This design was run with modified .lib files in place of the original ASAP7 PDK's. Gate delays, capacitances and power were changed (see the excerpt below), so these are not the results of the original ASAP7. The PDK's .lef, .gds and wire RC files are unchanged.

===== config.mk =====
export PLATFORM = asap7
export DESIGN_NAME = rob_id_remap_table
export DESIGN_NICKNAME = d
export VERILOG_FILES = /design/src/rtl/rob_id_remap_table.sv
export SDC_FILE = /design/constraint.sdc
export NUM_CORES = 1
export LEC_CHECK = 0
export ABC_AREA = 1
export BC_NLDM_LIB_FILES = /design/modified/asap7sc7p5t_AO_RVT_FF_nldm_211120.lib /design/modified/asap7sc7p5t_INVBUF_RVT_FF_nldm_220122.lib /design/modified/asap7sc7p5t_OA_RVT_FF_nldm_211120.lib /design/modified/asap7sc7p5t_SIMPLE_RVT_FF_nldm_211120.lib /design/modified/asap7sc7p5t_SEQ_RVT_FF_nldm_220123.lib
export CAP_MARGIN = 10
export CORE_ASPECT_RATIO = 1.1
export CORE_MARGIN = 2.5
export CORE_UTILIZATION = 54
export CORNER = BC
export DETAILED_ROUTE_END_ITERATION = 8
export DONT_BUFFER_PORTS = 1
export GPL_ROUTABILITY_DRIVEN = 0
export PLACE_DENSITY_LB_ADDON = 0.2
export SYNTH_ARGS = -nofsm -noshare
export SYNTH_HDL_FRONTEND = slang
export SYNTH_SLANG_ARGS = --single-unit

===== constraint.sdc =====
# times in ps, capacitances in fF
create_clock -name clk -period 300 [get_ports clk]
set_input_delay 30 -clock clk [delete_from_list [all_inputs] [get_ports clk]]
set_output_delay 30 -clock clk [all_outputs]
set_load 0.5 [all_outputs]

===== src/rtl/rob_id_remap_table.sv =====
// Original-ID to unique-ID remapper. Each bound original ID owns one row; each
// request takes the row's tail column and requests retire in order from the head.

module rob_id_remap_row #(
  parameter int ID_WIDTH = 4,
  parameter int NUM_COLS = 4,
  parameter int COL_W    = 2
) (
  input  logic                               clk,
  input  logic                               rst,
  input  logic                               alloc_en_i,
  input  logic [ID_WIDTH-1:0]                alloc_id_i,
  input  logic                               free_en_i,
  output logic                               bound_o,
  output logic [ID_WIDTH-1:0]                id_o,
  output logic [COL_W-1:0]                   head_o,
  output logic [COL_W-1:0]                   tail_o,
  output logic [COL_W:0]                     cnt_o,
  output logic [NUM_COLS-1:0]                slot_vld_o,
  output logic [NUM_COLS-1:0][ID_WIDTH-1:0]  slot_id_o
);
  logic                              bound_q, bound_d;
  logic [ID_WIDTH-1:0]               id_q;
  logic [COL_W-1:0]                  head_q, head_d, tail_q, tail_d;
  logic [COL_W:0]                    cnt_q, cnt_d;
  logic [NUM_COLS-1:0]               vld_q, vld_d;
  logic [NUM_COLS-1:0][ID_WIDTH-1:0] slot_id_q;

  always_comb begin
    bound_d = bound_q;
    head_d  = head_q;
    tail_d  = tail_q;
    vld_d   = vld_q;
    cnt_d   = cnt_q + (COL_W+1)'(alloc_en_i) - (COL_W+1)'(free_en_i);
    if (alloc_en_i) begin
      vld_d[tail_q] = 1'b1;
      tail_d        = tail_q + 1'b1;
      bound_d       = 1'b1;
    end
    if (free_en_i) begin
      vld_d[head_q] = 1'b0;
      head_d        = head_q + 1'b1;
    end
    // Last request retired with no refill this cycle: release the row.
    if (free_en_i && !alloc_en_i && cnt_q == (COL_W+1)'(1)) begin
      bound_d = 1'b0;
      head_d  = '0;
      tail_d  = '0;
    end
  end

  always_ff @(posedge clk) begin
    if (rst) begin
      bound_q <= 1'b0;
      head_q  <= '0;
      tail_q  <= '0;
      cnt_q   <= '0;
      vld_q   <= '0;
    end else begin
      bound_q <= bound_d;
      head_q  <= head_d;
      tail_q  <= tail_d;
      cnt_q   <= cnt_d;
      vld_q   <= vld_d;
    end
  end

  always_ff @(posedge clk) begin
    if (!rst && alloc_en_i) begin
      slot_id_q[tail_q] <= alloc_id_i;
      if (!bound_q) id_q <= alloc_id_i;
    end
  end

  assign bound_o    = bound_q;
  assign id_o       = id_q;
  assign head_o     = head_q;
  assign tail_o     = tail_q;
  assign cnt_o      = cnt_q;
  assign slot_vld_o = vld_q;
  assign slot_id_o  = slot_id_q;
endmodule

module rob_id_remap_table #(
  parameter int ID_WIDTH = 4,
  parameter int NUM_ROWS = 4,
  parameter int NUM_COLS = 4,
  parameter int ROW_W    = $clog2(NUM_ROWS),
  parameter int COL_W    = $clog2(NUM_COLS),
  parameter int CNT_W    = $clog2(NUM_ROWS*NUM_COLS+1)
) (
  input  logic                clk,
  input  logic                rst,
  input  logic                alloc_valid,
  input  logic [ID_WIDTH-1:0] alloc_orig_id,
  output logic                alloc_ready,
  output logic [ID_WIDTH-1:0] alloc_uid,
  input  logic                free_valid,
  input  logic [ID_WIDTH-1:0] free_uid,
  output logic [ID_WIDTH-1:0] free_orig_id,
  output logic                free_err,
  input  logic [ID_WIDTH-1:0] query_orig_id,
  output logic                query_hit,
  output logic [ID_WIDTH-1:0] query_uid,
  output logic [CNT_W-1:0]    outstanding,
  output logic                full,
  output logic                empty
);
  localparam logic [COL_W:0] ROW_CAP = (COL_W+1)'(NUM_COLS);
  localparam logic [CNT_W-1:0] TOT_CAP = CNT_W'(NUM_ROWS*NUM_COLS);

  logic [NUM_ROWS-1:0]                             row_bound;
  logic [NUM_ROWS-1:0][ID_WIDTH-1:0]               row_id;
  logic [NUM_ROWS-1:0][COL_W-1:0]                  row_head, row_tail;
  logic [NUM_ROWS-1:0][COL_W:0]                    row_cnt;
  logic [NUM_ROWS-1:0][NUM_COLS-1:0]               slot_vld;
  logic [NUM_ROWS-1:0][NUM_COLS-1:0][ID_WIDTH-1:0] slot_id;
  logic [NUM_ROWS-1:0]                             row_alloc, row_free;

  logic             a_hit, a_free_any, q_hit;
  logic [ROW_W-1:0] a_hit_row, a_free_row, q_row, sel_row, f_row;
  logic [COL_W-1:0] f_col;
  logic             alloc_fire, free_ok;
  logic [CNT_W-1:0] outst_q, outst_d;

  // Rows are one-hot per original ID, so a downward scan picks the single
  // match, and the lowest unbound row for a fresh binding.
  always_comb begin
    a_hit      = 1'b0;
    a_hit_row  = '0;
    a_free_any = 1'b0;
    a_free_row = '0;
    q_hit      = 1'b0;
    q_row      = '0;
    for (int r = NUM_ROWS-1; r >= 0; r--) begin
      if (!row_bound[r]) begin
        a_free_any = 1'b1;
        a_free_row = ROW_W'(r);
      end
      if (row_bound[r] && row_id[r] == alloc_orig_id) begin
        a_hit     = 1'b1;
        a_hit_row = ROW_W'(r);
      end
      if (row_bound[r] && row_id[r] == query_orig_id) begin
        q_hit = 1'b1;
        q_row = ROW_W'(r);
      end
    end
  end

  assign sel_row     = a_hit ? a_hit_row : a_free_row;
  assign alloc_ready = !rst && (a_hit ? (row_cnt[a_hit_row] < ROW_CAP) : a_free_any);
  assign alloc_fire  = alloc_valid && alloc_ready;
  assign alloc_uid   = ID_WIDTH'({sel_row, row_tail[sel_row]});

  assign f_row        = free_uid[ROW_W+COL_W-1:COL_W];
  assign f_col        = free_uid[COL_W-1:0];
  assign free_err     = free_valid && (!slot_vld[f_row][f_col] || f_col != row_head[f_row]);
  assign free_ok      = free_valid && !free_err && !rst;
  assign free_orig_id = slot_id[f_row][f_col];

  assign query_hit = q_hit;
  assign query_uid = q_hit ? ID_WIDTH'({q_row, row_head[q_row]}) : '0;

  for (genvar r = 0; r < NUM_ROWS; r++) begin : g_row
    assign row_alloc[r] = alloc_fire && sel_row == ROW_W'(r);
    assign row_free[r]  = free_ok && f_row == ROW_W'(r);

    rob_id_remap_row #(
      .ID_WIDTH (ID_WIDTH),
      .NUM_COLS (NUM_COLS),
      .COL_W    (COL_W)
    ) u_row (
      .clk        (clk),
      .rst        (rst),
      .alloc_en_i (row_alloc[r]),
      .alloc_id_i (alloc_orig_id),
      .free_en_i  (row_free[r]),
      .bound_o    (row_bound[r]),
      .id_o       (row_id[r]),
      .head_o     (row_head[r]),
      .tail_o     (row_tail[r]),
      .cnt_o      (row_cnt[r]),
      .slot_vld_o (slot_vld[r]),
      .slot_id_o  (slot_id[r])
    );
  end

  assign outst_d = outst_q + CNT_W'(alloc_fire) - CNT_W'(free_ok);

  always_ff @(posedge clk) begin
    if (rst) outst_q <= '0;
    else     outst_q <= outst_d;
  end

  assign outstanding = outst_q;
  assign full        = outst_q == TOT_CAP;
  assign empty       = outst_q == '0;
endmodule


===== asap7_excerpts/config.mk =====
# Excerpt of asap7/config.mk
# The design's config.mk overrides what is set with ?=.
export DONT_USE_CELLS          = *x1p*_ASAP7* *xp*_ASAP7*
export DONT_USE_CELLS          += SDF* ICG*
export PLACE_DENSITY ?= 0.60
export MIN_ROUTING_LAYER       ?= M2
export MIN_CLK_ROUTING_LAYER   ?= M4
export MAX_ROUTING_LAYER       ?= M7

===== asap7_excerpts/tech.lef =====
# Excerpt of asap7/lef/asap7_tech_1x_201209.lef
LAYER M1
  TYPE ROUTING ;
  DIRECTION VERTICAL ;
  PITCH 0.036 ;
  WIDTH 0.018 ;
END M1
LAYER M2
  TYPE ROUTING ;
  DIRECTION HORIZONTAL ;
  WIDTH 0.018 ;
  PITCH 0.045 0.036 ;
END M2
LAYER M3
  TYPE ROUTING ;
  DIRECTION VERTICAL ;
  PITCH 0.036 ;
  WIDTH 0.018 ;
END M3
LAYER M4
  TYPE ROUTING ;
  DIRECTION HORIZONTAL ;
  PITCH 0.048 ;
  WIDTH 0.024 ;
END M4
LAYER M5
  TYPE ROUTING ;
  DIRECTION VERTICAL ;
  PITCH 0.048 ;
  WIDTH 0.024 ;
END M5
LAYER M6
  TYPE ROUTING ;
  DIRECTION HORIZONTAL ;
  PITCH 0.064 ;
  WIDTH 0.032 ;
END M6
LAYER M7
  TYPE ROUTING ;
  DIRECTION VERTICAL ;
  PITCH 0.064 ;
  WIDTH 0.032 ;
  TYPE ROUTING ;
  DIRECTION VERTICAL ;
END M7
# Excerpt of asap7/lef/asap7sc7p5t_28_R_1x_220121a.lef
SITE asap7sc7p5t
  CLASS CORE ;
  SIZE 0.054 BY 0.270 ;
END asap7sc7p5t

===== asap7_excerpts/setRC.tcl =====
# Excerpt of asap7/setRC.tcl
# Resistance in kohm and capacitance in fF, per um of wire. Final timing uses extracted values instead.
set_layer_rc -layer M2 -resistance 4.62311E-02 -capacitance 1.84542E-01
set_layer_rc -layer M3 -resistance 3.63251E-02 -capacitance 1.53955E-01
set_layer_rc -layer M4 -resistance 2.03083E-02 -capacitance 1.89434E-01
set_layer_rc -layer M5 -resistance 1.93005E-02 -capacitance 1.71593E-01
set_layer_rc -layer M6 -resistance 1.18619E-02 -capacitance 1.76146E-01
set_layer_rc -layer M7 -resistance 1.25311E-02 -capacitance 1.47030E-01
set_wire_rc -signal -resistance 3.23151E-02 -capacitance 1.73323E-01
set_wire_rc -clock -resistance 5.13971E-02 -capacitance 1.44549E-01

===== asap7_excerpts/modified/cells.lib =====
/* modified .lib (not the original values) */
/* Excerpt of the modified library that the flow read. It holds, for a selection of cell families,
   the type with the most total area after synthesis. Some cells of the worst setup path after
   layout are included. Delay tables are given for some arcs of that path, cut to the rows and
   columns near its slews and loads. Where several tables fit an arc's edges, the slowest sets its
   delay; tables that set no delay on this path are left out. Further tables are examples, with
   their first few index points only. All files have the units and conditions of the first.
   Everything else is left out. */
/* /design/modified/asap7sc7p5t_AO_RVT_FF_nldm_211120.lib (modified) */
library (asap7sc7p5t_AO_RVT_FF_nldm_211120) {
  delay_model : table_lookup;
  capacitive_load_unit (1,ff);
  leakage_power_unit : "1pW";
  time_unit : "1ps";
  voltage_unit : "1V";
  nom_voltage : 0.77;
  lu_table_template (delay_template_7x7_x1) {
    variable_1 : input_net_transition;
    variable_2 : total_output_net_capacitance;
  }
  power_lut_template (power_template_7x7_x1) {
    variable_1 : input_transition_time;
    variable_2 : total_output_net_capacitance;
  }
  cell (AOI21x1_ASAP7_75t_R) {
    area : 0.11664;
    leakage_power () {
      value : 99.3749;
    }
    pin (Y) {
      direction : output;
      function : "(!A1 * !B) + (!A2 * !B)";
      timing () {
        related_pin : "B";
        timing_sense : negative_unate;
        timing_type : combinational;
        when : "(A1 * !A2)";
        cell_rise (delay_template_7x7_x1) {
          index_1 ("5, 10");
          index_2 ("5.76, 11.52, 23.04");
          values ( \
            "15.8384, 27.1005, 49.5581", \
            "16.9979, 28.2559, 50.7304" \
          );
        }
      }
      internal_power () {
        related_pin : "B";
        when : "(!A1 * !A2)";
        rise_power (power_template_7x7_x1) {
          index_1 ("5, 10, 20");
          index_2 ("0.36, 0.72, 1.44");
          values ( \
            "0.558656, 0.566881, 0.575429", \
            "0.549254, 0.553818, 0.561867", \
            "0.556556, 0.558188, 0.561117" \
          );
        }
      }
    }
    pin (A1) {
      direction : input;
      capacitance : 1.02903;
    }
    pin (A2) {
      direction : input;
      capacitance : 0.904509;
    }
    pin (B) {
      direction : input;
      capacitance : 1.03054;
    }
  }
}
/* /design/modified/asap7sc7p5t_INVBUF_RVT_FF_nldm_220122.lib (modified) */
library (asap7sc7p5t_INVBUF_RVT_FF_nldm_211120) {
  lu_table_template (delay_template_7x7_x1) {
    variable_1 : input_net_transition;
    variable_2 : total_output_net_capacitance;
  }
  cell (BUFx3_ASAP7_75t_R) {
    area : 0.08748;
    pin (Y) {
      direction : output;
      function : "A";
      timing () {
        related_pin : "A";
        timing_sense : positive_unate;
        timing_type : combinational;
        cell_fall (delay_template_7x7_x1) {
          index_1 ("20, 40");
          index_2 ("1.44, 2.88, 5.76");
          values ( \
            "20.9231, 22.9168, 26.283", \
            "26.6066, 28.7599, 32.2755" \
          );
        }
      }
    }
    pin (A) {
      direction : input;
      capacitance : 0.54094;
    }
  }
  cell (BUFx6f_ASAP7_75t_R) {
    area : 0.1458;
    leakage_power () {
      value : 472.283;
    }
    pin (Y) {
      direction : output;
      function : "A";
    }
    pin (A) {
      direction : input;
      capacitance : 1.03986;
    }
  }
  cell (INVx1_ASAP7_75t_R) {
    area : 0.04374;
    leakage_power () {
      value : 49.5766;
    }
    pin (Y) {
      direction : output;
      function : "!A";
    }
    pin (A) {
      direction : input;
      capacitance : 0.594833;
    }
  }
  cell (INVx2_ASAP7_75t_R) {
    area : 0.05832;
    pin (Y) {
      direction : output;
      function : "!A";
      timing () {
        related_pin : "A";
        timing_sense : negative_unate;
        timing_type : combinational;
        cell_fall (delay_template_7x7_x1) {
          index_1 ("10, 20, 40");
          index_2 ("1.44, 2.88, 5.76");
          values ( \
            "6.25957, 8.62429, 12.4954", \
            "7.87118, 11.0271, 15.8491", \
            "9.87809, 14.1431, 20.5816" \
          );
        }
      }
    }
    pin (A) {
      direction : input;
      capacitance : 1.14879;
    }
  }
}
/* /design/modified/asap7sc7p5t_OA_RVT_FF_nldm_211120.lib (modified) */
library (asap7sc7p5t_OA_RVT_FF_nldm_211120) {
  lu_table_template (delay_template_7x7_x1) {
    variable_1 : input_net_transition;
    variable_2 : total_output_net_capacitance;
  }
  cell (OA21x2_ASAP7_75t_R) {
    area : 0.10206;
    leakage_power () {
      value : 208.372;
    }
    pin (Y) {
      direction : output;
      function : "(A1 * B) + (A2 * B)";
      timing () {
        related_pin : "A1";
        timing_sense : positive_unate;
        timing_type : combinational;
        cell_rise (delay_template_7x7_x1) {
          index_1 ("5, 10");
          index_2 ("1.44, 2.88");
          values ( \
            "15.3067, 17.7833", \
            "16.737, 19.2141" \
          );
        }
      }
    }
    pin (A1) {
      direction : input;
      capacitance : 0.513236;
    }
    pin (A2) {
      direction : input;
      capacitance : 0.538247;
    }
    pin (B) {
      direction : input;
      capacitance : 0.528146;
    }
  }
}
/* /design/modified/asap7sc7p5t_SIMPLE_RVT_FF_nldm_211120.lib (modified) */
library (asap7sc7p5t_SIMPLE_RVT_FF_nldm_250407) {
  lu_table_template (delay_template_7x7) {
    variable_1 : input_net_transition;
    variable_2 : total_output_net_capacitance;
  }
  power_lut_template (power_template_7x7) {
    variable_1 : input_transition_time;
    variable_2 : total_output_net_capacitance;
  }
  cell (AND2x4_ASAP7_75t_R) {
    area : 0.1458;
    pin (Y) {
      direction : output;
      function : "(A * B)";
      timing () {
        related_pin : "A";
        timing_sense : positive_unate;
        timing_type : combinational;
        cell_fall (delay_template_7x7) {
          index_1 ("5, 10, 20");
          index_2 ("2.88, 5.76, 11.52");
          values ( \
            "10.4185, 12.0472, 14.8335", \
            "11.6584, 13.2875, 16.0753", \
            "14.0698, 15.6976, 18.4883" \
          );
        }
      }
    }
    pin (A) {
      direction : input;
      capacitance : 0.812369;
    }
    pin (B) {
      direction : input;
      capacitance : 0.782856;
    }
  }
  cell (AND3x1_ASAP7_75t_R) {
    area : 0.08748;
    cell_leakage_power : 110.91;
    leakage_power () {
      value : 110.91;
    }
    pin (Y) {
      direction : output;
      function : "(A * B * C)";
      internal_power () {
        related_pin : "C";
        rise_power (power_template_7x7) {
          index_1 ("5, 10");
          index_2 ("0.72, 1.44, 2.88");
          values ( \
            "0.506975, 0.520743, 0.537356", \
            "0.492026, 0.505645, 0.522311" \
          );
        }
      }
    }
    pin (A) {
      direction : input;
      capacitance : 0.470392;
    }
    pin (B) {
      direction : input;
      capacitance : 0.440962;
    }
    pin (C) {
      direction : input;
      capacitance : 0.4647;
    }
  }
  cell (FAx1_ASAP7_75t_R) {
    area : 0.20412;
    cell_leakage_power : 237.051;
    leakage_power () {
      value : 237.051;
    }
    pin (CON) {
      direction : output;
      function : "(!A * !B) + (!A * !CI) + (!B * !CI)";
      timing () {
        related_pin : "A";
        timing_sense : negative_unate;
        timing_type : combinational;
        cell_rise (delay_template_7x7) {
          index_1 ("5, 10");
          index_2 ("0.72, 1.44");
          values ( \
            "10.675, 13.5478", \
            "11.7043, 14.5867" \
          );
        }
      }
    }
    pin (SN) {
      direction : output;
      function : "(A * B * !CI) + (A * !B * CI) + (!A * B * CI) + (!A * !B * !CI)";
    }
    pin (A) {
      direction : input;
      capacitance : 1.69592;
    }
    pin (B) {
      direction : input;
      capacitance : 1.86084;
    }
    pin (CI) {
      direction : input;
      capacitance : 1.37057;
    }
  }
  cell (NAND2x1_ASAP7_75t_R) {
    area : 0.08748;
    cell_leakage_power : 81.7855;
    leakage_power () {
      value : 81.7855;
    }
    pin (Y) {
      direction : output;
      function : "(!A) + (!B)";
      timing () {
        related_pin : "B";
        timing_sense : negative_unate;
        timing_type : combinational;
        cell_rise (delay_template_7x7) {
          index_1 ("5, 10");
          index_2 ("1.44, 2.88");
          values ( \
            "7.73024, 11.4178", \
            "9.22224, 12.9179" \
          );
        }
      }
    }
    pin (A) {
      direction : input;
      capacitance : 0.787655;
    }
    pin (B) {
      direction : input;
      capacitance : 0.788801;
    }
  }
  cell (NOR2x1_ASAP7_75t_R) {
    area : 0.08748;
    cell_leakage_power : 101.379;
    leakage_power () {
      value : 101.379;
    }
    pin (Y) {
      direction : output;
      function : "(!A * !B)";
    }
    pin (A) {
      direction : input;
      capacitance : 1.18749;
    }
    pin (B) {
      direction : input;
      capacitance : 1.20357;
    }
  }
  cell (NOR2x2_ASAP7_75t_R) {
    area : 0.1458;
    pin (Y) {
      direction : output;
      function : "(!A * !B)";
      timing () {
        related_pin : "B";
        timing_sense : negative_unate;
        timing_type : combinational;
        cell_fall (delay_template_7x7) {
          index_1 ("20, 40, 80");
          index_2 ("1.44, 2.88");
          values ( \
            "7.86279, 10.1666", \
            "9.89727, 12.8921", \
            "12.6037, 16.5378" \
          );
        }
      }
    }
    pin (A) {
      direction : input;
      capacitance : 2.29806;
    }
    pin (B) {
      direction : input;
      capacitance : 2.42697;
    }
  }
  cell (OR3x1_ASAP7_75t_R) {
    area : 0.08748;
    cell_leakage_power : 78.6312;
    leakage_power () {
      value : 78.6312;
    }
    pin (Y) {
      direction : output;
      function : "(A) + (B) + (C)";
    }
    pin (A) {
      direction : input;
      capacitance : 0.503345;
    }
    pin (B) {
      direction : input;
      capacitance : 0.472154;
    }
    pin (C) {
      direction : input;
      capacitance : 0.497626;
    }
  }
  cell (OR4x1_ASAP7_75t_R) {
    area : 0.10206;
    pin (Y) {
      direction : output;
      function : "(A) + (B) + (C) + (D)";
      timing () {
        related_pin : "B";
        timing_sense : positive_unate;
        timing_type : combinational;
        cell_fall (delay_template_7x7) {
          index_1 ("5, 10");
          index_2 ("1.44, 2.88");
          values ( \
            "24.2247, 28.5034", \
            "25.0808, 29.3587" \
          );
        }
      }
    }
    pin (A) {
      direction : input;
      capacitance : 0.505836;
    }
    pin (B) {
      direction : input;
      capacitance : 0.472507;
    }
    pin (C) {
      direction : input;
      capacitance : 0.471497;
    }
    pin (D) {
      direction : input;
      capacitance : 0.485441;
    }
  }
  cell (XOR2x1_ASAP7_75t_R) {
    area : 0.17496;
    pin (Y) {
      direction : output;
      function : "(A * !B) + (!A * B)";
      timing () {
        related_pin : "A";
        timing_sense : positive_unate;
        timing_type : combinational;
        when : "!B";
        cell_fall (delay_template_7x7) {
          index_1 ("5, 10, 20");
          index_2 ("0.72, 1.44, 2.88");
          values ( \
            "13.0626, 14.2233, 16.1511", \
            "13.9743, 15.1313, 17.0662", \
            "15.779, 16.9296, 18.863" \
          );
        }
      }
    }
    pin (A) {
      direction : input;
      capacitance : 1.66644;
    }
    pin (B) {
      direction : input;
      capacitance : 1.66298;
    }
  }
  cell (XOR2x2_ASAP7_75t_R) {
    area : 0.16038;
    cell_leakage_power : 179.801;
    leakage_power () {
      value : 179.801;
    }
    pin (Y) {
      direction : output;
      function : "(A * !B) + (!A * B)";
    }
    pin (A) {
      direction : input;
      capacitance : 0.975909;
    }
    pin (B) {
      direction : input;
      capacitance : 1.06011;
    }
  }
}
/* /design/modified/asap7sc7p5t_SEQ_RVT_FF_nldm_220123.lib (modified) */
library (asap7sc7p5t_SEQ_RVT_FF_nldm_220123) {
  lu_table_template (delay_template_7x7) {
    variable_1 : input_net_transition;
    variable_2 : total_output_net_capacitance;
  }
  power_lut_template (passive_power_template_7x1) {
    variable_1 : input_transition_time;
  }
  cell (DFFHQNx1_ASAP7_75t_R) {
    area : 0.2916;
    leakage_power () {
      value : 209.47;
    }
    pin (QN) {
      direction : output;
      function : "IQN";
      timing () {
        related_pin : "CLK";
        timing_sense : non_unate;
        timing_type : rising_edge;
        cell_fall (delay_template_7x7) {
          index_1 ("10, 20");
          index_2 ("0.72, 1.44, 2.88");
          values ( \
            "47.2444, 52.2439, 60.333", \
            "51.0454, 56.0463, 64.1269" \
          );
        }
      }
    }
    pin (CLK) {
      direction : input;
      capacitance : 0.412388;
      internal_power () {
        when : "(!D * !QN)";
        fall_power (passive_power_template_7x1) {
          index_1 ("5, 10, 20");
          values ( \
            "0.846728, 0.839893, 0.83381" \
          );
        }
      }
    }
    pin (D) {
      direction : input;
      capacitance : 0.490866;
    }
    ff (IQN,IQNN) {
      clocked_on : "CLK";
      next_state : "!D";
    }
  }
}

(results with the modified .lib)
== The excerpt's cells in the synthesized netlist ==
{| class="wikitable"
|+ Cells by type
! cell type !! number !! total area (µm²)
|-
| DFFHQNx1 || 133 || 38.783
|-
| AND3x1 || 99 || 8.661
|-
| AOI21x1 || 66 || 7.698
|-
| XOR2x2 || 41 || 6.576
|-
| INVx1 || 133 || 5.817
|-
| NAND2x1 || 60 || 5.249
|-
| NOR2x1 || 56 || 4.899
|-
| OA21x2 || 33 || 3.368
|-
| BUFx6f || 19 || 2.770
|-
| NOR2x2 || 10 || 1.458
|-
| FAx1 || 5 || 1.021
|-
| XOR2x1 || 5 || 0.875
|-
| OR3x1 || 9 || 0.787
|-
| BUFx3 || 6 || 0.525
|-
| OR4x1 || 5 || 0.510
|-
| INVx2 || 7 || 0.408
|-
| AND2x4 || 2 || 0.292
|-
| other types (22) || 224 || 24.669
|-
| total || 913 || 114.366
|}

== Cell delays on the worst setup path of the routed design ==
With extracted wires. A load is pins plus wire; the timer also models wire resistance, so a delay can differ from the table's value at that load.

* Path kind: register to output
* Launch clock arrival: 72.2 ps

{| class="wikitable"
|+ Arcs
! cell type !! arc !! edge in and out !! input wire delay (ps) !! slew at the input (ps) !! load (fF) !! cell delay (ps) !! output arrival (ps)
|-
| DFFHQNx1 || CLK to QN || rise to fall || 0.0 || 14.4 || 1.42 || 53.7 || 125.9
|-
| BUFx3 || A to Y || fall to fall || 0.1 || 24.0 || 1.80 || 22.5 || 148.6
|-
| XOR2x1 || A to Y || fall to fall || 0.1 || 8.7 || 1.09 || 14.3 || 163.0
|-
| AND2x4 || A to Y || fall to fall || 0.1 || 8.0 || 2.67 || 11.0 || 174.1
|-
| NAND2x1 || A to Y || fall to rise || 0.2 || 5.1 || 0.87 || 7.6 || 181.9
|-
| NAND2x1 || B to Y || rise to fall || 0.1 || 9.3 || 1.55 || 7.5 || 189.4
|-
| NAND2x1 || B to Y || fall to rise || 0.1 || 9.7 || 1.85 || 10.1 || 199.7
|-
| INVx2 || A to Y || rise to fall || 0.1 || 16.1 || 1.14 || 6.6 || 206.4
|-
| AOI21x1 || B to Y || fall to rise || 0.1 || 7.5 || 8.42 || 21.2 || 227.7
|-
| NOR2x2 || B to Y || rise to fall || 1.0 || 42.4 || 2.70 || 12.6 || 241.3
|-
| AND2x4 || A to Y || fall to fall || 0.3 || 14.7 || 1.56 || 12.0 || 253.5
|-
| OR4x1 || B to Y || fall to fall || 0.2 || 4.2 || 1.53 || 24.3 || 278.0
|}

* Arrival time: 278.2 ps
* Required time: 270.0 ps
* Slack: -8.2 ps

(results with the modified .lib)
==> flow_metrics.env <==
export IMPL_die_area_sq_um=382
export IMPL_core_area_sq_um=205
export IMPL_synth_area_sq_um=114
export IMPL_htreeDepth=4
export IMPL_cts_root_buffer="BUFx4"
export IMPL_netlist_area_leader_share_pct=33.9
export IMPL_clk_path_buf_depth=2
export IMPL_multiInputGateArea_sq_um=64.6
export IMPL_ys_ff_latch=133
export IMPL_viasPerCell=7.27
export IMPL_avgRoutedWirePerCell_um=2.27
export IMPL_first_global_vias=7202
export IMPL_rsz0062_at_grt="true"
export IMPL_diodes=0
export IMPL_hold_viol=0
export IMPL_postRouteAntennaNets=0
export IMPL_power_density_nw_per_um2=15300
export IMPL_cap_violations=0
export IMPL_layout_setup_ws_ps=-8.21
export IMPL_power_internal_mw=1.50
export IMPL_path_max_fanout=7
export IMPL_grt_usage_pct=7.68
export IMPL_crit_type="flip-flop to primary output"
export IMPL_yosys_top_cells_area="DFFHQNx1 34%, AND3x1 7.6%, AOI21x1 6.7%"
export IMPL_fin_cells=1074
export IMPL_regArea_sq_um=38.8
export IMPL_final_min_period_over_clock_period_pct=103
export IMPL_netlist_cell_type_count=39
export IMPL_p_sw_mw=0.403
export IMPL_finalHoldWorstSlack_ps=1.87
export IMPL_synth_top_area_cell="DFFHQNx1"
export IMPL_insertion_delay_ps=74
export IMPL_num_rows=55
export IMPL_io_pins=38
export IMPL_combPwrFrac_pct=17.3
export IMPL_drv_slew=0
export IMPL_synth_avg_cell_area_sq_um=0.125
export IMPL_tns_ps=-15.1
export IMPL_drive_gt1_share_pct=26.9
export IMPL_area_growth_pct=8.43
export IMPL_grt_pass1_wl_um=3770
export IMPL_cp_start_kind="flip-flop"
export IMPL_yosysSeqAreaShare_pct=33.9
export IMPL_relSlewSlack_pct=40.4
export IMPL_cts_sinks=133
export IMPL_num_nets_final=972
export IMPL_period_minus_slack_ps=308
export IMPL_cts_made_buffers=17
export IMPL_violations="negative setup slack"
export IMPL_vias=7806
export IMPL_first_pass_iters=3
export IMPL_cp_arrival_ps=278
export IMPL_fmax_ghz=3.24
export IMPL_worstPathRequired_ps=270
export IMPL_place_inst=987
export IMPL_fp_dieW_um=18.9
export IMPL_grt_max_degree=40
export IMPL_port_buffers=0
export IMPL_leakage_nw=125
export IMPL_r2r_slack_ps=4
export IMPL_drtIter0Drc=139
export IMPL_fillers=1034
export IMPL_syn_nets=934
export IMPL_dp_hpwl_um=1810
export IMPL_grt_overflow=0
export IMPL_synth_warnings=1
export IMPL_outcome="complete, but fails checks"
export IMPL_syn_inst=913
export IMPL_swShare_pct=21.2
export IMPL_start_util_pct=55.7
export IMPL_die_y_um=20.3
export IMPL_seq_power_share_pct=48.5
export IMPL_min_path_type="input port to flip-flop"
export IMPL_endpoint_kind="primary output"
export IMPL_power_mw=1.90
export IMPL_drc=0
export IMPL_routed_wl_um=2440
export IMPL_irDropWorstVdd_uv=4450
export IMPL_finClkSkew_ps=5.40
export IMPL_finalSetupViolations=3
export IMPL_cts_tree="built"
export IMPL_clockPowerShare_pct=34.3
export IMPL_clk_pin_slew_worst_paths_ps=14
export IMPL_worstMarginPinSlew_ps=191
[what timing repair did]
item | CTS | global route
hold buffers | 28 | 2
pin swaps | 9 | 13
setup buffers | 17 | 7
endpoints found under the hold margin | 133 | 2
gates cloned | 0 | 1
setup endpoints to repair | 4 | 49
gates resized for setup | 14 | 8
[state kept, by name, indices dropped and copies added (netlist names)]
register                cells
g_row.u_row.tail_o          8
g_row.u_row.bound_o         4
outstanding                 5
g_row.u_row.id_o           16
g_row.u_row.slot_vld_o     16
g_row.u_row.head_o          8
g_row.u_row.cnt_o          12
g_row.u_row.slot_id_o      64
[final cells by class]
type | instances | area share, %
clock buffer | 22 | 3.41
clock inverter | 10 | 0.623
inverter | 142 | 5.22
multi-input combinational | 585 | 52.1
sequential | 133 | 31.3
tap | 110 | 2.59
timing repair buffer | 72 | 4.82
[through the flow]
step / worst slack (ps) / util, % / instance area [sq um]
floorplan: 4.09 / - / 114
global placement: 14.3 / 55.3 / 114
detailed placement: 8.07 / 55.3 / 114
CTS: -7.85 / 59.8 / 123
global route: -23.1 / 60.4 / 124
finish: -8.21 / 60.4 / 124
[cells in the final DEF, fill, tap and decap left out, drive strengths merged, types with 22 or more instances in the layout]
cell,instances
AO22,22
XOR2,46
NAND2,65
OA21,33
AO21,70
AND2,30
NOR2,66
BUF,94
INV,152
DFFHQN,133
AOI21,66
AND3,102
[cell usage after synthesis (all sizes together)]
| library cell | number |
|---|---|
| OR3 | 9 |
| AO32 | 4 |
| AO22 | 22 |
| NOR2 | 66 |
| AOI221 | 8 |
| AND2 | 30 |
| AND5 | 3 |
| NAND3 | 8 |
| XOR2 | 46 |
| AO31 | 1 |
| AO221 | 4 |
| INV | 142 |
| OAI21 | 18 |
| NAND2 | 65 |
| AND4 | 6 |
| OA21 | 33 |
| NOR3 | 1 |
| AOI211 | 5 |
| AOI22 | 7 |
| OR2 | 1 |
| AO21 | 70 |
| OR4 | 5 |
| AOI21 | 66 |
| FA | 5 |
| BUF | 54 |
| DFFHQN | 133 |
| AND3 | 101 |
[worst paths after layout]
check | from | to | depth (start not counted)
max | g_row[3].u_row.id_o[3] | alloc_uid[0] | 11
min | alloc_orig_id[0] | g_row[0].u_row.slot_id_o[4] | 3
max reg2reg | g_row[3].u_row.id_o[3] | g_row[1].u_row.cnt_o[1] | 16
min reg2reg | g_row[2].u_row.slot_id_o[12] | g_row[2].u_row.slot_id_o[12] | 1
[metal layers]
metal | part of all wire, % | vias up | GRT usage [%] | wire length, um
M7 | 0 | - | 0 | 0
M6 | 0 | 0 | 0 | 0
M5 | 2.6 | 0 | 1.93 | 64
M4 | 9.6 | 58 | 2.48 | 233
M3 | 52 | 424 | 16.7 | 1260
M2 | 36 | 4257 | 15.9 | 878
M1 | - | 3067 | - | -
[cell families after synthesis]
logic type	after synthesis	share of synthesized area (%)
AO/OA/AOI/OAI	238	23.7
XOR/XNOR	46	6.51
adder cells (fa/ha/maj)	5	0.892
buffers and inverters	196	10.5
flip-flops	133	33.9
AND/OR/NAND/NOR	295	24.5
[critical path, cell delays in order (launching register included)]
cell      delay, ps
DFFHQNx1         54
BUFx3            23
XOR2x1           14
AND2x4           11
NAND2x1           8
NAND2x1           7
NAND2x1          10
INVx2             7
AOI21x1          21
NOR2x2           13
AND2x4           12
OR4x1            24
[power by group through the flow]
stage / Combinational (mW) / Sequential, mW / Clock [mW]
6_report: 0.328 / 0.921 / 0.651
3_5_place_dp: 0.284 / 0.948 / 0
4_1_cts: 0.325 / 0.922 / 0.653
3_3_place_gp: 0.281 / 0.947 / 0
5_1_grt: 0.341 / 0.924 / 0.678
2_1_floorplan: 0.288 / 0.942 / 0
(Power assumes the default switching activity.)
